## config.mk

```make
export PLATFORM = ihp-sg13g2
export DESIGN_NAME = id_hazard_scheduler
export DESIGN_NICKNAME = d
export VERILOG_FILES = /design/src/rtl/hazard_pkg.sv /design/src/rtl/hazard_inflight_pipe.sv /design/src/rtl/id_hazard_scheduler.sv
export SDC_FILE = /design/constraint.sdc
export NUM_CORES = 1
export LEC_CHECK = 0
export BUFFER_PORTS_ARGS = -buffer_cell sg13g2_buf_2
export CAP_MARGIN = 20
export CORE_MARGIN = 30
export CORE_UTILIZATION = 42
export DETAILED_ROUTE_END_ITERATION = 8
export PLACE_DENSITY = 0.66
export SYNTH_ARGS = -nofsm -noshare
export SYNTH_HDL_FRONTEND = slang
export SYNTH_SLANG_ARGS = --single-unit
```

## constraint.sdc

```tcl
create_clock -name clk -period 3.65 [get_ports clk]
set_input_delay 0.365 -clock clk [delete_from_list [all_inputs] [get_ports clk]]
set_output_delay 0.365 -clock clk [all_outputs]
set_load 0.01 [all_outputs]
```

## src/rtl/hazard_pkg.sv

```systemverilog
// Shared types for the ID-stage hazard scheduler: FSM states, in-flight slot record,
// register-zero constant and the saturating stall-counter helper.
package hazard_pkg;

    localparam int REG_ADDR_W  = 5;
    localparam int STALL_CNT_W = 16;

    localparam logic [REG_ADDR_W-1:0] REG_ZERO = '0;

    typedef enum logic [1:0] {
        HZ_RUN   = 2'd0,
        HZ_STALL = 2'd1,
        HZ_FLUSH = 2'd2
    } hz_state_e;

    typedef struct packed {
        logic                  valid;
        logic                  reg_write;
        logic [REG_ADDR_W-1:0] dest;
        logic                  is_load;
    } inflight_t;

    localparam inflight_t SLOT_EMPTY = '0;

    function automatic logic [STALL_CNT_W-1:0] sat_inc(input logic [STALL_CNT_W-1:0] v);
        return (&v) ? v : v + STALL_CNT_W'(1);
    endfunction

endpackage

```

## src/rtl/hazard_inflight_pipe.sv

```systemverilog
// Shift register of instructions in flight between ID and register-file write
// (slot 0 = EX ... slot PIPE_DEPTH-1 = WB), with per-slot source-register compares.
module hazard_inflight_pipe
    import hazard_pkg::*;
#(
    parameter int PIPE_DEPTH = 3
) (
    input  logic                  clk_i,
    input  logic                  rst_ni,
    input  logic                  hold_i,
    input  inflight_t             entry_i,
    input  logic [REG_ADDR_W-1:0] rs_i,
    input  logic [REG_ADDR_W-1:0] rt_i,
    output logic [PIPE_DEPTH-1:0] match_rs_o,
    output logic [PIPE_DEPTH-1:0] match_rt_o,
    output logic [PIPE_DEPTH-1:0] load_rs_o,
    output logic [PIPE_DEPTH-1:0] load_rt_o
);

    inflight_t [PIPE_DEPTH-1:0] slot_q;
    inflight_t [PIPE_DEPTH-1:0] slot_d;

    always_comb begin
        slot_d = slot_q;
        if (!hold_i) begin
            slot_d[0] = entry_i;
            for (int k = 1; k < PIPE_DEPTH; k++) begin
                slot_d[k] = slot_q[k-1];
            end
        end
    end

    always_ff @(posedge clk_i) begin
        if (!rst_ni) begin
            for (int k = 0; k < PIPE_DEPTH; k++) begin
                slot_q[k] <= SLOT_EMPTY;
            end
        end else begin
            slot_q <= slot_d;
        end
    end

    // A slot only counts as a producer if it is real and actually writes back.
    always_comb begin
        for (int k = 0; k < PIPE_DEPTH; k++) begin
            match_rs_o[k] = slot_q[k].valid & slot_q[k].reg_write & (slot_q[k].dest == rs_i);
            match_rt_o[k] = slot_q[k].valid & slot_q[k].reg_write & (slot_q[k].dest == rt_i);
            load_rs_o[k]  = slot_q[k].valid & slot_q[k].reg_write & slot_q[k].is_load
                            & (slot_q[k].dest == rs_i);
            load_rt_o[k]  = slot_q[k].valid & slot_q[k].reg_write & slot_q[k].is_load
                            & (slot_q[k].dest == rt_i);
        end
    end

endmodule

```

## src/rtl/id_hazard_scheduler.sv

```systemverilog
// ID-stage issue/stall/flush scheduler: watches in-flight writers and the EX redirect and
// drives PC / IF-ID enables, the ID/EX bubble and the IF/ID flush.
//   state    | meaning
//   HZ_RUN   | issuing normally
//   HZ_STALL | holding the ID instruction behind a data hazard
//   HZ_FLUSH | squashing wrong-path fetches after a redirect, flush_cnt_q cycles left
module id_hazard_scheduler
    import hazard_pkg::*;
#(
    parameter int PIPE_DEPTH     = 3,
    parameter int FWD_EN         = 1,
    parameter int BRANCH_PENALTY = 1
) (
    input  logic                   clk,
    input  logic                   rst,
    input  logic                   id_valid,
    input  logic [REG_ADDR_W-1:0]  id_rs,
    input  logic [REG_ADDR_W-1:0]  id_rt,
    input  logic                   id_uses_rs,
    input  logic                   id_uses_rt,
    input  logic [REG_ADDR_W-1:0]  id_dest,
    input  logic                   id_reg_write,
    input  logic                   id_mem_read,
    input  logic                   redirect,
    input  logic                   ext_stall,
    output logic                   PCWrite,
    output logic                   if_id_write,
    output logic                   id_bubble,
    output logic                   flush_if_id,
    output logic [1:0]             hz_state,
    output logic [STALL_CNT_W-1:0] stall_count
);

    localparam int CNT_W = (BRANCH_PENALTY > 1) ? $clog2(BRANCH_PENALTY) : 1;
    localparam logic [CNT_W-1:0] FLUSH_LOAD = CNT_W'(BRANCH_PENALTY - 1);
    // With forwarding only a load sitting in EX cannot be bypassed in time.
    localparam logic [PIPE_DEPTH-1:0] FWD_SLOTS = PIPE_DEPTH'(1);

    hz_state_e              state_q, state_d;
    logic [CNT_W-1:0]       flush_cnt_q, flush_cnt_d;
    logic                   redirect_pend_q, redirect_pend_d;
    logic [STALL_CNT_W-1:0] stall_count_q, stall_count_d;

    logic                   rs_live, rt_live, hazard, redirect_any, pipe_hold;
    inflight_t              issue_entry;
    logic [PIPE_DEPTH-1:0]  match_rs, match_rt, load_rs, load_rt;

    hazard_inflight_pipe #(
        .PIPE_DEPTH (PIPE_DEPTH)
    ) u_inflight (
        .clk_i      (clk),
        .rst_ni     (rst),
        .hold_i     (pipe_hold),
        .entry_i    (issue_entry),
        .rs_i       (id_rs),
        .rt_i       (id_rt),
        .match_rs_o (match_rs),
        .match_rt_o (match_rt),
        .load_rs_o  (load_rs),
        .load_rt_o  (load_rt)
    );

    assign rs_live      = id_valid & id_uses_rs & (id_rs != REG_ZERO);
    assign rt_live      = id_valid & id_uses_rt & (id_rt != REG_ZERO);
    assign redirect_any = redirect | redirect_pend_q;

    always_comb begin
        if (FWD_EN != 0) begin
            hazard = (rs_live & (|(load_rs & FWD_SLOTS)))
                   | (rt_live & (|(load_rt & FWD_SLOTS)));
        end else begin
            hazard = (rs_live & (|match_rs)) | (rt_live & (|match_rt));
        end
    end

    always_comb begin
        state_d         = state_q;
        flush_cnt_d     = flush_cnt_q;
        redirect_pend_d = redirect_pend_q;
        stall_count_d   = stall_count_q;
        PCWrite         = 1'b0;
        if_id_write     = 1'b0;
        id_bubble       = 1'b0;
        flush_if_id     = 1'b0;
        pipe_hold       = 1'b1;
        issue_entry     = SLOT_EMPTY;

        if (!rst) begin
            id_bubble = 1'b1;
        end else if (ext_stall) begin
            if (redirect) begin
                redirect_pend_d = 1'b1;
            end
        end else begin
            pipe_hold       = 1'b0;
            redirect_pend_d = 1'b0;
            if (redirect_any) begin
                PCWrite     = 1'b1;
                id_bubble   = 1'b1;
                flush_if_id = 1'b1;
                state_d     = HZ_FLUSH;
                flush_cnt_d = FLUSH_LOAD;
            end else begin
                case (state_q)
                    HZ_FLUSH: begin
                        PCWrite     = 1'b1;
                        id_bubble   = 1'b1;
                        flush_if_id = 1'b1;
                        if (flush_cnt_q == '0) begin
                            state_d = HZ_RUN;
                        end else begin
                            flush_cnt_d = flush_cnt_q - CNT_W'(1);
                        end
                    end
                    HZ_RUN, HZ_STALL: begin
                        if (hazard) begin
                            id_bubble     = 1'b1;
                            state_d       = HZ_STALL;
                            stall_count_d = sat_inc(stall_count_q);
                        end else begin
                            PCWrite               = 1'b1;
                            if_id_write           = 1'b1;
                            state_d               = HZ_RUN;
                            issue_entry.valid     = id_valid;
                            issue_entry.reg_write = id_reg_write;
                            issue_entry.dest      = id_dest;
                            issue_entry.is_load   = id_mem_read;
                        end
                    end
                    default: begin
                        id_bubble = 1'b1;
                        state_d   = HZ_RUN;
                    end
                endcase
            end
        end
    end

    always_ff @(posedge clk) begin
        if (!rst) begin
            state_q         <= HZ_RUN;
            flush_cnt_q     <= '0;
            redirect_pend_q <= 1'b0;
            stall_count_q   <= '0;
        end else begin
            state_q         <= state_d;
            flush_cnt_q     <= flush_cnt_d;
            redirect_pend_q <= redirect_pend_d;
            stall_count_q   <= stall_count_d;
        end
    end

    assign hz_state    = state_q;
    assign stall_count = stall_count_q;

endmodule
```

## ihp-sg13g2_excerpts/config.mk

```make
# Excerpt of ihp-sg13g2/config.mk
# The design's config.mk overrides what is set with ?=.
export DONT_USE_CELLS += \
sg13g2_lgcp_1 \
sg13g2_sighold \
sg13g2_slgcp_1 \
sg13g2_dfrbp_2
export MIN_ROUTING_LAYER    ?= Metal2
export MAX_ROUTING_LAYER    ?= Metal5
```

## ihp-sg13g2_excerpts/tech.lef

```lef
# Excerpt of ihp-sg13g2/lef/sg13g2_tech.lef
LAYER Metal2
  TYPE ROUTING ;
  DIRECTION VERTICAL ;
  PITCH 0.48 ;
  WIDTH 0.20 ;
END Metal2
LAYER Metal3
  TYPE ROUTING ;
  DIRECTION HORIZONTAL ;
  PITCH 0.42 ;
  WIDTH 0.20 ;
END Metal3
LAYER Metal4
  TYPE ROUTING ;
  DIRECTION VERTICAL ;
  PITCH 0.48 ;
  WIDTH 0.20 ;
END Metal4
LAYER Metal5
  TYPE ROUTING ;
  DIRECTION HORIZONTAL ;
  PITCH 0.42 ;
  WIDTH 0.20 ;
END Metal5
# Excerpt of ihp-sg13g2/lef/sg13g2_stdcell.lef
SITE CoreSite
  CLASS CORE ;
  SIZE 0.48 BY 3.78 ;
END CoreSite
```

## ihp-sg13g2_excerpts/setRC.tcl

```tcl
# Excerpt of ihp-sg13g2/setRC.tcl
# kohm/um and pF/um, for estimates until the routed wires are extracted.
set_layer_rc -layer Metal2 -resistance 2.53519E-03 -capacitance 1.69121E-04
set_layer_rc -layer Metal3 -resistance 1.54329E-03 -capacitance 1.82832E-04
set_layer_rc -layer Metal4 -resistance 6.31424E-04 -capacitance 1.66454E-04
set_layer_rc -layer Metal5 -resistance 6.84051E-04 -capacitance 8.57431E-05
set_wire_rc -signal -resistance 2.07259E-03 -capacitance 1.73072E-04
set_wire_rc -clock -resistance 2.48603E-03 -capacitance 1.44812E-04
```

## ihp-sg13g2_excerpts/cells.lib

```liberty
/* Excerpt of the cell library that the flow read, with its values unchanged. Cells: for some kinds
   of gate, the type with the most total area after synthesis (run 1). It also covers part of the
   worst setup path after synthesis (run 1). Delay tables are given for some arcs of that path.
   Other cells, attributes and tables are omitted. */
/* ihp-sg13g2/lib/sg13g2_stdcell_typ_1p20V_25C.lib */
library (sg13g2_stdcell_typ_1p20V_25C) {
  delay_model : table_lookup;
  capacitive_load_unit (1,pf);
  leakage_power_unit : "1pW";
  time_unit : "1ns";
  voltage_unit : "1V";
  input_threshold_pct_fall : 50;
  input_threshold_pct_rise : 50;
  nom_temperature : 25;
  nom_voltage : 1.2;
  output_threshold_pct_fall : 50;
  output_threshold_pct_rise : 50;
  slew_lower_threshold_pct_fall : 20;
  slew_lower_threshold_pct_rise : 20;
  slew_upper_threshold_pct_fall : 80;
  slew_upper_threshold_pct_rise : 80;
  operating_conditions (sg13g2_stdcell_typ_1p20V_25C) {
    process : 1;
    temperature : 25;
    voltage : 1.2;
  }
  lu_table_template (TIMING_DELAY_7x7ds1) {
    variable_1 : input_net_transition;
    variable_2 : total_output_net_capacitance;
  }
  cell (sg13g2_and2_1) {
    area : 9.072;
    pin (X) {
      direction : "output";
      function : "(A*B)";
      max_capacitance : 0.3;
      timing () {
        related_pin : "A";
        timing_sense : positive_unate;
        timing_type : combinational;
        cell_fall (TIMING_DELAY_7x7ds1) {
          index_1 ("0.0186, 0.0966, 0.174, 0.3294, 0.6408, 1.263, 2.5074");
          index_2 ("0.001, 0.0234, 0.039, 0.0648, 0.108, 0.18, 0.3");
          values ( \
            "0.0563805, 0.112298, 0.147222, 0.204624, 0.300712, 0.460432, 0.726591", \
            "0.0899375, 0.147249, 0.182314, 0.239771, 0.335786, 0.49548, 0.761665", \
            "0.110853, 0.169767, 0.205039, 0.262522, 0.358589, 0.518246, 0.784509", \
            "0.140165, 0.202738, 0.237988, 0.295713, 0.391837, 0.551474, 0.817923", \
            "0.17905, 0.249424, 0.284744, 0.342241, 0.438109, 0.597907, 0.863936", \
            "0.227488, 0.309959, 0.347951, 0.405457, 0.50094, 0.660734, 0.925887", \
            "0.285461, 0.388652, 0.430163, 0.490395, 0.588358, 0.747735, 1.01289" \
          );
        }
      }
    }
    pin (A) {
      direction : "input";
      capacitance : 0.00254256;
    }
    pin (B) {
      direction : "input";
      capacitance : 0.00253612;
    }
  }
  cell (sg13g2_buf_1) {
    area : 7.2576;
    pin (X) {
      direction : "output";
      function : "A";
      max_capacitance : 0.3;
      timing () {
        related_pin : "A";
        timing_sense : positive_unate;
        timing_type : combinational;
        cell_fall (TIMING_DELAY_7x7ds1) {
          index_1 ("0.0186, 0.0966, 0.174, 0.3294, 0.6408, 1.263, 2.5074");
          index_2 ("0.001, 0.0234, 0.039, 0.0648, 0.108, 0.18, 0.3");
          values ( \
            "0.0526983, 0.107891, 0.142774, 0.200168, 0.296146, 0.455843, 0.722237", \
            "0.0854813, 0.142136, 0.177085, 0.234525, 0.330515, 0.491617, 0.756459", \
            "0.105421, 0.163464, 0.198522, 0.256115, 0.352066, 0.511884, 0.778005", \
            "0.132725, 0.194589, 0.229552, 0.287209, 0.383192, 0.54323, 0.809102", \
            "0.16867, 0.237272, 0.27227, 0.32979, 0.425438, 0.585066, 0.851331", \
            "0.212305, 0.292907, 0.329177, 0.387075, 0.482603, 0.641712, 0.908017", \
            "0.262584, 0.362418, 0.402889, 0.463657, 0.559591, 0.719389, 0.985341" \
          );
        }
      }
    }
    pin (A) {
      direction : "input";
      capacitance : 0.00226339;
    }
  }
  cell (sg13g2_dfrbpq_1) {
    area : 48.9888;
    cell_leakage_power : 510.516;
    pin (Q) {
      direction : "output";
      function : "IQ";
      max_capacitance : 0.3;
    }
    pin (CLK) {
      direction : "input";
      capacitance : 0.00276968;
    }
    pin (D) {
      direction : "input";
      capacitance : 0.00141962;
    }
    pin (RESET_B) {
      direction : "input";
      capacitance : 0.00508666;
    }
    ff (IQ,IQN) {
      clear : "RESET_B'";
      clocked_on : "CLK";
      next_state : "D";
    }
  }
  cell (sg13g2_inv_1) {
    area : 5.4432;
    cell_leakage_power : 63.0032;
    pin (Y) {
      direction : "output";
      function : "!(A)";
      max_capacitance : 0.3;
    }
    pin (A) {
      direction : "input";
      capacitance : 0.00286745;
    }
  }
  cell (sg13g2_nand2_1) {
    area : 7.2576;
    cell_leakage_power : 81.2456;
    pin (Y) {
      direction : "output";
      function : "!(A*B)";
      max_capacitance : 0.3;
    }
    pin (A) {
      direction : "input";
      capacitance : 0.00288593;
    }
    pin (B) {
      direction : "input";
      capacitance : 0.00297812;
    }
  }
  cell (sg13g2_nor2_1) {
    area : 7.2576;
    cell_leakage_power : 82.9235;
    pin (Y) {
      direction : "output";
      function : "!(A+B)";
      max_capacitance : 0.3;
    }
    pin (A) {
      direction : "input";
      capacitance : 0.00304068;
    }
    pin (B) {
      direction : "input";
      capacitance : 0.00291906;
    }
  }
  cell (sg13g2_nor3_2) {
    area : 16.3296;
    pin (Y) {
      direction : "output";
      function : "!(A+B+C)";
      max_capacitance : 0.6;
      timing () {
        related_pin : "A";
        timing_sense : negative_unate;
        timing_type : combinational;
        cell_rise (TIMING_DELAY_7x7ds1) {
          index_1 ("0.0186, 0.0966, 0.174, 0.3294, 0.6408, 1.263, 2.5074");
          index_2 ("0.001, 0.0468, 0.078, 0.1296, 0.216, 0.36, 0.6");
          values ( \
            "0.0698204, 0.274513, 0.411829, 0.638429, 1.01783, 1.65016, 2.70379", \
            "0.0948904, 0.301871, 0.439684, 0.66699, 1.04692, 1.67923, 2.73304", \
            "0.109775, 0.323608, 0.461461, 0.688967, 1.06903, 1.70201, 2.75691", \
            "0.128533, 0.362803, 0.502901, 0.731004, 1.11134, 1.74478, 2.79978", \
            "0.149125, 0.428172, 0.57874, 0.814054, 1.19694, 1.83053, 2.88534", \
            "0.168562, 0.527175, 0.698296, 0.957682, 1.35908, 2.00138, 3.05584", \
            "0.199321, 0.666973, 0.881741, 1.18385, 1.63132, 2.31513, 3.39595" \
          );
        }
      }
    }
    pin (A) {
      direction : "input";
      capacitance : 0.00575969;
    }
    pin (B) {
      direction : "input";
      capacitance : 0.0057518;
    }
    pin (C) {
      direction : "input";
      capacitance : 0.00557185;
    }
  }
  cell (sg13g2_o21ai_1) {
    area : 9.072;
    cell_leakage_power : 126.64;
    pin (Y) {
      direction : "output";
      function : "!((A1+A2)*B1)";
      max_capacitance : 0.3;
    }
    pin (A1) {
      direction : "input";
      capacitance : 0.00337155;
    }
    pin (A2) {
      direction : "input";
      capacitance : 0.0033406;
    }
    pin (B1) {
      direction : "input";
      capacitance : 0.00320963;
    }
  }
}
```

# The excerpt's cells in the synthesized netlist (run 1)
# cell_type count area_um2
set synth_cell_usage {}
lappend synth_cell_usage {dfrbpq_1 27 1322.7}
lappend synth_cell_usage {o21ai_1 18 163.3}
lappend synth_cell_usage {nand2_1 17 123.4}
lappend synth_cell_usage {inv_1 21 114.3}
lappend synth_cell_usage {nor2_1 14 101.6}
lappend synth_cell_usage {and2_1 7 63.5}
lappend synth_cell_usage {nor3_2 3 49.0}
lappend synth_cell_usage {buf_1 3 21.8}
lappend synth_cell_usage {{other types (21)} 74 852.7}
lappend synth_cell_usage {total 184 2812.3}

# Slew, load and delay along the worst setup path after synthesis (run 1)
# No wires, ideal clock.
dict set report synth_launch {
  path_type {input to output}
  input_arrival_ns 0.3650
}
# cell_type pins edge_in_out input_transition_ns load_pF arc_delay_ns out_arrival_ns
set synth_path_arcs {}
lappend synth_path_arcs {xor2_1 {B to X} {fall to fall} 0.0000 0.0058 0.0866 0.4516}
lappend synth_path_arcs {nor3_2 {A to Y} {fall to rise} 0.0600 0.0031 0.0927 0.5442}
lappend synth_path_arcs {nand4_1 {D to Y} {rise to fall} 0.0623 0.0142 0.2037 0.7480}
lappend synth_path_arcs {and2_1 {A to X} {fall to fall} 0.1919 0.0022 0.1175 0.8655}
lappend synth_path_arcs {buf_1 {A to X} {fall to fall} 0.0248 0.0237 0.1114 0.9769}
lappend synth_path_arcs {o21ai_1 {A2 to Y} {fall to rise} 0.0809 0.0027 0.0941 1.0709}
lappend synth_path_arcs {buf_2 {A to X} {rise to rise} 0.0745 0.0311 0.1295 1.2005}
lappend synth_path_arcs {inv_1 {A to Y} {rise to fall} 0.0747 0.0100 0.0626 1.2631}
dict set report synth_capture {
  arrival_time_ns 1.2631
  required_time_ns 3.2850
  setup_slack_ns 2.0219
}

==> results of run 1 <==
==> per-stage QoR <==
step	cell area [um^2]	setup WS [ps]	hold WS (ps)
3_5_place_dp	3420	1910	278
5_1_grt	3500	1740	311
6_report	3500	1910	287
2_1_floorplan	3000	2020	263
3_3_place_gp	3420	1960	275
4_1_cts	3500	1880	291
==> routing by layer <==
layer	vias to the layer above	share of wire [%]	GRT usage [%]
Metal1	788	-	-
Metal3	23	40	6.17
Metal4	0	1.2	0
Metal5	-	0	0
Metal2	573	59	10.5
==> layout make-up <==
cell class | count | area share, %
Multi-Input combinational cell | 131 | 38.2
Clock buffer | 5 | 2.07
Tie cell | 27 | 5.60
Sequential cell | 27 | 37.8
Timing Repair Buffer | 51 | 12.9
Inverter | 21 | 3.27
Clock inverter | 1 | 0.156
==> path summary, 6_finish.rpt <==
check,startpoint,cells past startpoint,endpoint,slack [ps]
worst max register to register,u_inflight.slot_q[2],7,u_inflight.slot_q[2],2190
worst max-delay path,u_inflight.slot_q[2],7,if_id_write,1910
worst min register to register,u_inflight.slot_q[0],2,u_inflight.slot_q[0],290
worst min-delay path,u_inflight.slot_q[0],2,u_inflight.slot_q[0],290
==> synthesized netlist by cell type (all sizes together), types with 3 or more instances <==
library cell	number	share of area (%)
mux2	3	1.9
dfrbpq	27	47
xor2	6	3.1
buf	4	1.1
nor4	3	1.5
or3	5	2.3
inv	21	4.1
xnor2	4	2.1
nand4	11	4.3
nand3	9	2.9
a21oi	11	3.7
nand2b	3	0.97
nor3	8	3.4
o21ai	18	5.8
and2	7	2.3
nand2	17	4.4
nor2	14	3.6
==> power groups by stage <==
stage,Clock [mW],Combinational [mW],Sequential [mW]
2_1_floorplan,0,0.0189,0.411
3_3_place_gp,0,0.0349,0.412
3_5_place_dp,0,0.0356,0.412
4_1_cts,0.116,0.0358,0.406
5_1_grt,0.126,0.0400,0.406
6_report,0.113,0.0358,0.406
==> logic make-up (layout without fill, tap and decap cells) <==
family                 after synthesis  after routing  synth area share [%]
buffers and inverters               25             78                  5.16
XOR/XNOR                            10             10                  5.16
AND/OR/NAND/NOR                     84             84                  28.6
multiplexers                         3              3                  1.94
AO/OA/AOI/OAI                       34             34                  11.9
flip-flops                          27             27                  47.0
other                                1             27                 0.258
==> state kept, by name, summed over array words and instances, names as in the netlist <==
| register | flops |
|---|---|
| redirect_pend_q | 1 |
| hz_state | 2 |
| u_inflight.slot_q | 8 |
| stall_count | 16 |
==> critical path, delay by kind of cell (launching register included) <==
family / cells / cell delay, ps
and+or+nand+nor: 3 / 580
buffers and inverters: 2 / 130
DFF: 1 / 220
xor gates and xnor gates: 1 / 120
AOI/OAI and AO/OA: 1 / 140
==> flow_metrics.env, run 1 <==
export IMPL_postCtsHoldBufs=0
export IMPL_crit_type="register to primary output"
export IMPL_n_tap_cell=0
export IMPL_avgSynthCellArea_um2=15.3
export IMPL_ir_worst_vdd_uv=2590
export IMPL_cts_repair_resized=0
export IMPL_worst_path_largest_cell_delay_ps=260
export IMPL_grt_overflow=0
export IMPL_port_buffers=45
export IMPL_worstPathRequired_ps=3280
export IMPL_ys_ff_latch=27
export IMPL_skew_ps=4.77
export IMPL_routed_via_density=5.26
export IMPL_fin_cells=263
export IMPL_power_density_nw_per_um2=158
export IMPL_slew_headroom_pct=86.9
export IMPL_drt_iter0_drc=50
export IMPL_first_global_vias=1417
export IMPL_fin_crit_ps=1740
export IMPL_metal3_wirelength_um=2350
export IMPL_dr_pass1_iters=4
export IMPL_n_fill_cell=391
export IMPL_antenna_left=0
export IMPL_remaining_drc_errors=0
export IMPL_dr_total_vias=1384
export IMPL_fmax_mhz=574
export IMPL_design_core_area_um2=6440
export IMPL_multi_input_area_um2=1340
export IMPL_ioPinCount=46
export IMPL_clock_latency_ps=200
export IMPL_rsz0062_at_grt="no"
export IMPL_cts_buffers=5
export IMPL_p_switching_mw=0.0835
export IMPL_power_frac_comb_pct=6.5
export IMPL_antenna_found_initial=0
export IMPL_end_kind="primary output"
export IMPL_wl_per_cell_um=22.4
export IMPL_final_util_pct=54.4
export IMPL_nNetsFinal=288
export IMPL_diodes=0
export IMPL_grt_pass1_wl_um=8960
export IMPL_leakagePower_nw=193
export IMPL_final_seq_area_um2=1320
export IMPL_cts_tree="built"
export IMPL_htreeDepth=2
export IMPL_crit_chain="xor2_1 -> nor3_2 -> nand4_1 -> and2_1 -> o21ai_1 -> inv_1 -> buf_2"
export IMPL_grt_total_usage_pct=4.04
export IMPL_maxSlewViolCount=0
export IMPL_synthFlopType="dfrbpq_1"
export IMPL_synthCells=184
export IMPL_synth_seq_area_share_pct=47.0
export IMPL_cts_setup_buffers=0
export IMPL_cts_max_path_buffers=2
export IMPL_yosysWarnings=1
export IMPL_path_max_fanout=8
export IMPL_area_delta_synth_final_pct=24.5
export IMPL_fin_setup_tns_ps=0
export IMPL_syn_cell_area_um2=2810
export IMPL_synth_cell_types=29
export IMPL_place_congestion=0.497
export IMPL_period_share_pct=47.7
export IMPL_layout_common_cells="45 x buf_2, 27 x dfrbpq_1, 27 x tiehi, 22 x inv_1, 18 x o21ai_1"
export IMPL_setup_violations=0
export IMPL_die_y_um=142
export IMPL_tightest_slew_ps=328
export IMPL_layout_commonest_cell="buf_2"
export IMPL_cts_sinks=27
export IMPL_dr_wl_metal4_um=71
export IMPL_row_count=21
export IMPL_p_sw_share_pct=15.1
export IMPL_path_clk_slew_ps=50
export IMPL_drv_fanout=0
export IMPL_grt_max_degree=9
export IMPL_drive_gt1_share_pct=20.9
export IMPL_root_buffer="buf_4"
export IMPL_power_frac_clock_pct=20.3
export IMPL_die_area_um2=20100
export IMPL_min_path_type="register to register"
export IMPL_crit_arrival_ps=1380
export IMPL_slowest_stage="nand4_1"
export IMPL_routed_wl_um=5890
export IMPL_outcome="complete, no violations"
export IMPL_finalPower_mw=0.555
export IMPL_dp_cells=257
export IMPL_pwr_share_seq_pct=73.2
export IMPL_dieWidth_um=142
export IMPL_wl_metal2_um=3460
export IMPL_p_int_mw=0.471
export IMPL_start_kind="register"
export IMPL_initial_utilization_pct=43.7
export IMPL_dp_hpwl_um=4870
export IMPL_hold_viol_final=0
export IMPL_cap_violations=0
No activity file was read; power rests on OpenSTA's default activity.
==> inputs of run 2 (changes only) <==
==> constraint.sdc (replaced) <==
create_clock -name clk -period 1.73 [get_ports clk]
set_input_delay 0.173 -clock clk [delete_from_list [all_inputs] [get_ports clk]]
set_output_delay 0.173 -clock clk [all_outputs]
set_load 0.01 [all_outputs]
==> flow_metrics.env, run 2 (synthesis gave the netlist of run 1 again) <==
export IMPL_die_y_um=142
export IMPL_diodes=0
export IMPL_maxSlewViolCount=0
export IMPL_fmax_mhz=634
export IMPL_port_buffers=45
export IMPL_crit_type="register to primary output"
export IMPL_grt_max_degree=9
export IMPL_nNetsFinal=288
export IMPL_dpl_cell_area_um2=3420
export IMPL_cts_max_path_buffers=2
export IMPL_slew_headroom_pct=87.8
export IMPL_wl_per_cell_um=21.4
export IMPL_layout_commonest_cell="buf_2"
export IMPL_fin_crit_ps=1580
export IMPL_largest_reg_flops=16
export IMPL_n_tap_cell=0
export IMPL_cts_buffers=5
export IMPL_p_int_mw=0.994
export IMPL_power_frac_clock_pct=19.9
export IMPL_path_max_fanout=8
export IMPL_final_area_um2=3500
export IMPL_skew_ps=4.22
export IMPL_drt_iter0_drc=35
export IMPL_crit_arrival_ps=1400
export IMPL_layout_common_cells="45 x buf_2, 27 x dfrbpq_1, 27 x tiehi, 22 x inv_1, 18 x o21ai_1"
export IMPL_clock_latency_ps=190
export IMPL_period_share_pct=91.1
export IMPL_start_kind="register"
export IMPL_postCtsHoldBufs=0
export IMPL_antenna_found_initial=0
export IMPL_dp_slack_ps=254
export IMPL_cts_tree="built"
export IMPL_routed_wl_um=5630
export IMPL_dr_total_vias=1384
export IMPL_initial_utilization_pct=43.7
export IMPL_cts_repair_resized=0
export IMPL_path_clk_slew_ps=50
export IMPL_htreeDepth=2
export IMPL_place_congestion=0.507
export IMPL_area_delta_synth_final_pct=24.6
export IMPL_hold_viol_final=0
export IMPL_worstPathRequired_ps=1560
export IMPL_power_frac_comb_pct=6.5
export IMPL_grt_total_usage_pct=3.87
export IMPL_end_kind="primary output"
export IMPL_holdWs_ps=144
export IMPL_tightest_slew_ps=305
export IMPL_root_buffer="buf_4"
export IMPL_antenna_left=0
export IMPL_p_switching_mw=0.170
export IMPL_finalPower_mw=1.16
export IMPL_min_path_type="input pin to register"
export IMPL_die_area_um2=20100
export IMPL_pwr_share_seq_pct=73.7
export IMPL_dp_hpwl_um=4780
export IMPL_grt_overflow=0
export IMPL_grt_pass1_wl_um=8580
export IMPL_drv_fanout=0
export IMPL_setup_violations=0
export IMPL_ioPinCount=46
export IMPL_p_sw_share_pct=14.6
export IMPL_dieWidth_um=142
export IMPL_routed_via_density=5.26
export IMPL_cts_sinks=27
export IMPL_cts_setup_buffers=0
export IMPL_ir_worst_vdd_uv=2710
export IMPL_leakagePower_nw=192
export IMPL_fin_ws_ps=154
export IMPL_drive_gt1_share_pct=21.3
export IMPL_first_global_vias=1421
export IMPL_power_density_nw_per_um2=332
export IMPL_design_core_area_um2=6440
export IMPL_dr_pass1_iters=4
export IMPL_rsz0062_at_grt="no"
export IMPL_cap_violations=0
export IMPL_remaining_drc_errors=0
export IMPL_row_count=21
export IMPL_fin_setup_tns_ps=0
export IMPL_outcome="complete, no violations"
[run 2: cell types whose count changed in the layout (fill, tap and decap cells not counted)]
cell,previous run,this run
nand2_1,17,16
nand2_2,0,1
[run 2: final timing paths]
check	start	endpoint	slack [ps]	depth (start not counted)
min	id_dest[3]	u_inflight.slot_q[4]	140	3
max reg2reg	u_inflight.slot_q[2]	u_inflight.slot_q[5]	250	7
min reg2reg	u_inflight.slot_q[7]	u_inflight.slot_q[7]	290	2
max	u_inflight.slot_q[2]	if_id_write	150	7
[run 2: worst max-delay path: stages, from the launching register on]
cell      delay [ps]
dfrbpq_1         220
xor2_1           120
nor3_2           100
nand4_1          270
and2_1           220
o21ai_1          140
inv_1             50
buf_2             90
[run 2: routing by layer]
layer	vias to the layer above	wire, um	track usage (%)
Metal5	-	0	0
Metal4	0	68	0
Metal1	787	-	-
Metal3	10	2350	5.82
Metal2	587	3210	10.1
[run 2: cell type report]
type | count | area, um^2
Clock inverter | 1 | 5.44
Sequential cell | 27 | 1320
Clock buffer | 5 | 72.6
Fill cell | 397 | 2940
Tie cell | 27 | 196
Multi-Input combinational cell | 131 | 1340
Timing Repair Buffer | 51 | 452
Inverter | 21 | 114
[run 2: power by group through the flow]
stage               clock network [mW]  logic [mW]  registers [mW]
finish                           0.231      0.0754           0.857
global route                     0.258      0.0843           0.856
floorplan                            0      0.0398           0.868
CTS                              0.240      0.0750           0.857
detailed placement                   0      0.0750           0.869
global placement                     0      0.0742           0.868
[run 2: stage by stage]
step                util (%)  cells
floorplan                  -    210
global placement        53.1    257
detailed placement      53.1    257
CTS                     54.4    263
global route            54.4    263
finish                  54.4    263
==> inputs of run 3 (changes only) <==
--- a/config.mk
+++ b/config.mk
@@ -11,6 +11,7 @@
 export CORE_UTILIZATION = 42
 export DETAILED_ROUTE_END_ITERATION = 8
 export PLACE_DENSITY = 0.66
+export REMOVE_ABC_BUFFERS = 1
 export SYNTH_ARGS = -nofsm -noshare
 export SYNTH_HDL_FRONTEND = slang
 export SYNTH_SLANG_ARGS = --single-unit
==> flow_metrics.env, run 3 (synthesis gave the netlist of run 1 again) <==
export IMPL_outcome="complete, no violations"
export IMPL_fin_ws_ps=164
export IMPL_place_congestion=0.496
export IMPL_port_buffers=45
export IMPL_path_clk_slew_ps=50
export IMPL_r2r_slack_ps=300
export IMPL_initial_utilization_pct=43.7
export IMPL_drive_gt1_share_pct=21.4
export IMPL_wl_per_cell_um=22.5
export IMPL_worst_path_largest_cell_delay_ps=260
export IMPL_power_density_nw_per_um2=332
export IMPL_worstPathRequired_ps=1560
export IMPL_area_delta_synth_final_pct=25.4
export IMPL_grt_pass1_wl_um=9040
export IMPL_period_share_pct=90.5
export IMPL_tightest_slew_ps=309
export IMPL_setup_violations=0
export IMPL_final_util_pct=54.8
export IMPL_dp_cells=260
export IMPL_critPathBufInv=2
export IMPL_crit_chain="xor2_1 -> nor3_2 -> nand4_1 -> and2_2 -> o21ai_1 -> inv_1 -> buf_2"
export IMPL_min_path_type="input pin to register"
export IMPL_die_y_um=142
export IMPL_grt_max_degree=9
export IMPL_largest_reg_flops=16
export IMPL_dp_hpwl_um=5030
export IMPL_fmax_mhz=638
export IMPL_rsz0062_at_grt="no"
export IMPL_hold_viol_final=0
export IMPL_power_frac_comb_pct=6.5
export IMPL_skew_ps=4.87
export IMPL_slowest_stage="nand4_1"
export IMPL_routed_wl_um=5990
export IMPL_start_kind="register"
export IMPL_dr_pass1_iters=4
export IMPL_final_seq_area_um2=1320
export IMPL_fin_setup_tns_ps=0
export IMPL_design_core_area_um2=6440
export IMPL_routed_via_density=5.15
export IMPL_fin_cells=266
export IMPL_antenna_left=0
export IMPL_cap_violations=0
export IMPL_layout_commonest_cell="buf_2"
export IMPL_remaining_drc_errors=0
export IMPL_nNetsFinal=291
export IMPL_slew_headroom_pct=87.7
export IMPL_crit_type="register to primary output"
export IMPL_root_buffer="buf_4"
export IMPL_antenna_found_initial=0
export IMPL_die_area_um2=20100
export IMPL_grt_overflow=0
export IMPL_critical_path_top_delay_family="simple AND/OR/NAND/NOR gates"
export IMPL_maxSlewViolCount=0
export IMPL_crit_arrival_ps=1390
export IMPL_dp_slack_ps=301
export IMPL_n_fill_cell=392
export IMPL_clock_latency_ps=200
export IMPL_end_kind="primary output"
export IMPL_drv_fanout=0
export IMPL_n_tap_cell=0
export IMPL_fin_crit_ps=1570
export IMPL_htreeDepth=2
export IMPL_power_frac_clock_pct=20.5
export IMPL_multi_input_area_um2=1340
export IMPL_cts_max_path_buffers=2
export IMPL_path_max_fanout=8
export IMPL_cts_tree="built"
export IMPL_ir_worst_vdd_uv=3260
export IMPL_layout_common_cells="45 x buf_2, 27 x dfrbpq_1, 27 x tiehi, 22 x inv_1, 18 x o21ai_1"
export IMPL_cts_sinks=27
export IMPL_row_count=21
export IMPL_diodes=0
export IMPL_dr_total_vias=1369
export IMPL_p_sw_share_pct=15.2
export IMPL_first_global_vias=1416
export IMPL_drt_iter0_drc=54
export IMPL_pwr_share_seq_pct=73.1
export IMPL_p_int_mw=0.994
export IMPL_p_switching_mw=0.178
export IMPL_ioPinCount=46
export IMPL_dieWidth_um=142
export IMPL_grt_total_usage_pct=4.16
export IMPL_cts_buffers=5
export IMPL_leakagePower_nw=192
-- run 3: cell types whose count changed in the layout (fill, tap and decap cells not counted), sizes merged --
cell	delta
buf	+3
-- run 3: routing by layer --
| layer | vias to the layer above | track usage, % | wire [um] |
|---|---|---|---|
| Metal5 | - | 0 | 0 |
| Metal4 | 0 | 0 | 57 |
| Metal3 | 12 | 6.65 | 2550 |
| Metal2 | 564 | 10.4 | 3390 |
| Metal1 | 793 | - | - |
-- run 3: power groups by stage --
| stage | registers, mW | clock network (mW) | logic (mW) |
|---|---|---|---|
| 5_1_grt | 0.856 | 0.270 | 0.0854 |
| 4_1_cts | 0.856 | 0.248 | 0.0755 |
| 3_3_place_gp | 0.869 | 0 | 0.0743 |
| 6_report | 0.856 | 0.240 | 0.0758 |
| 3_5_place_dp | 0.869 | 0 | 0.0754 |
| 2_1_floorplan | 0.868 | 0 | 0.0372 |
-- run 3: repair_timing --
item                       CTS  global route
hold endpoints to repair     0             0
gates resized for setup      0             2
setup buffers                0             0
hold buffers                 0             0
setup endpoints to repair    0             2
-- run 3: path summary, 6_finish.rpt --
check                            start                    to  cells past startpoint
setup / recovery  u_inflight.slot_q[2]           if_id_write                      7
hold / removal             id_mem_read  u_inflight.slot_q[0]                      3
setup reg to reg  u_inflight.slot_q[2]        stall_count[1]                      6
hold reg to reg   u_inflight.slot_q[0]  u_inflight.slot_q[0]                      2
-- run 3: metrics by stage --
stage / instance area, um^2 / hold slack, ps / total power [mW]
4_1_cts: 3520 / 136 / 1.18
6_report: 3530 / 143 / 1.17
3_5_place_dp: 3440 / 280 / 0.944
3_3_place_gp: 3440 / 276 / 0.943
5_1_grt: 3530 / 135 / 1.21
2_1_floorplan: 2970 / 263 / 0.905
-- run 3: tightest hold or removal path: stages --
cell and delay, ps:
buf_2 60, inv_1 30, o21ai_1 50
-- run 3: cell type report --
cell class / instances / share of cell area (%)
multi-input combinational: 131 / 38.1
sequential: 27 / 37.5
clock buffer: 5 / 2.06
tie: 27 / 5.56
inverter: 21 / 3.24
timing repair buffer: 54 / 13.4
clock inverter: 1 / 0.154
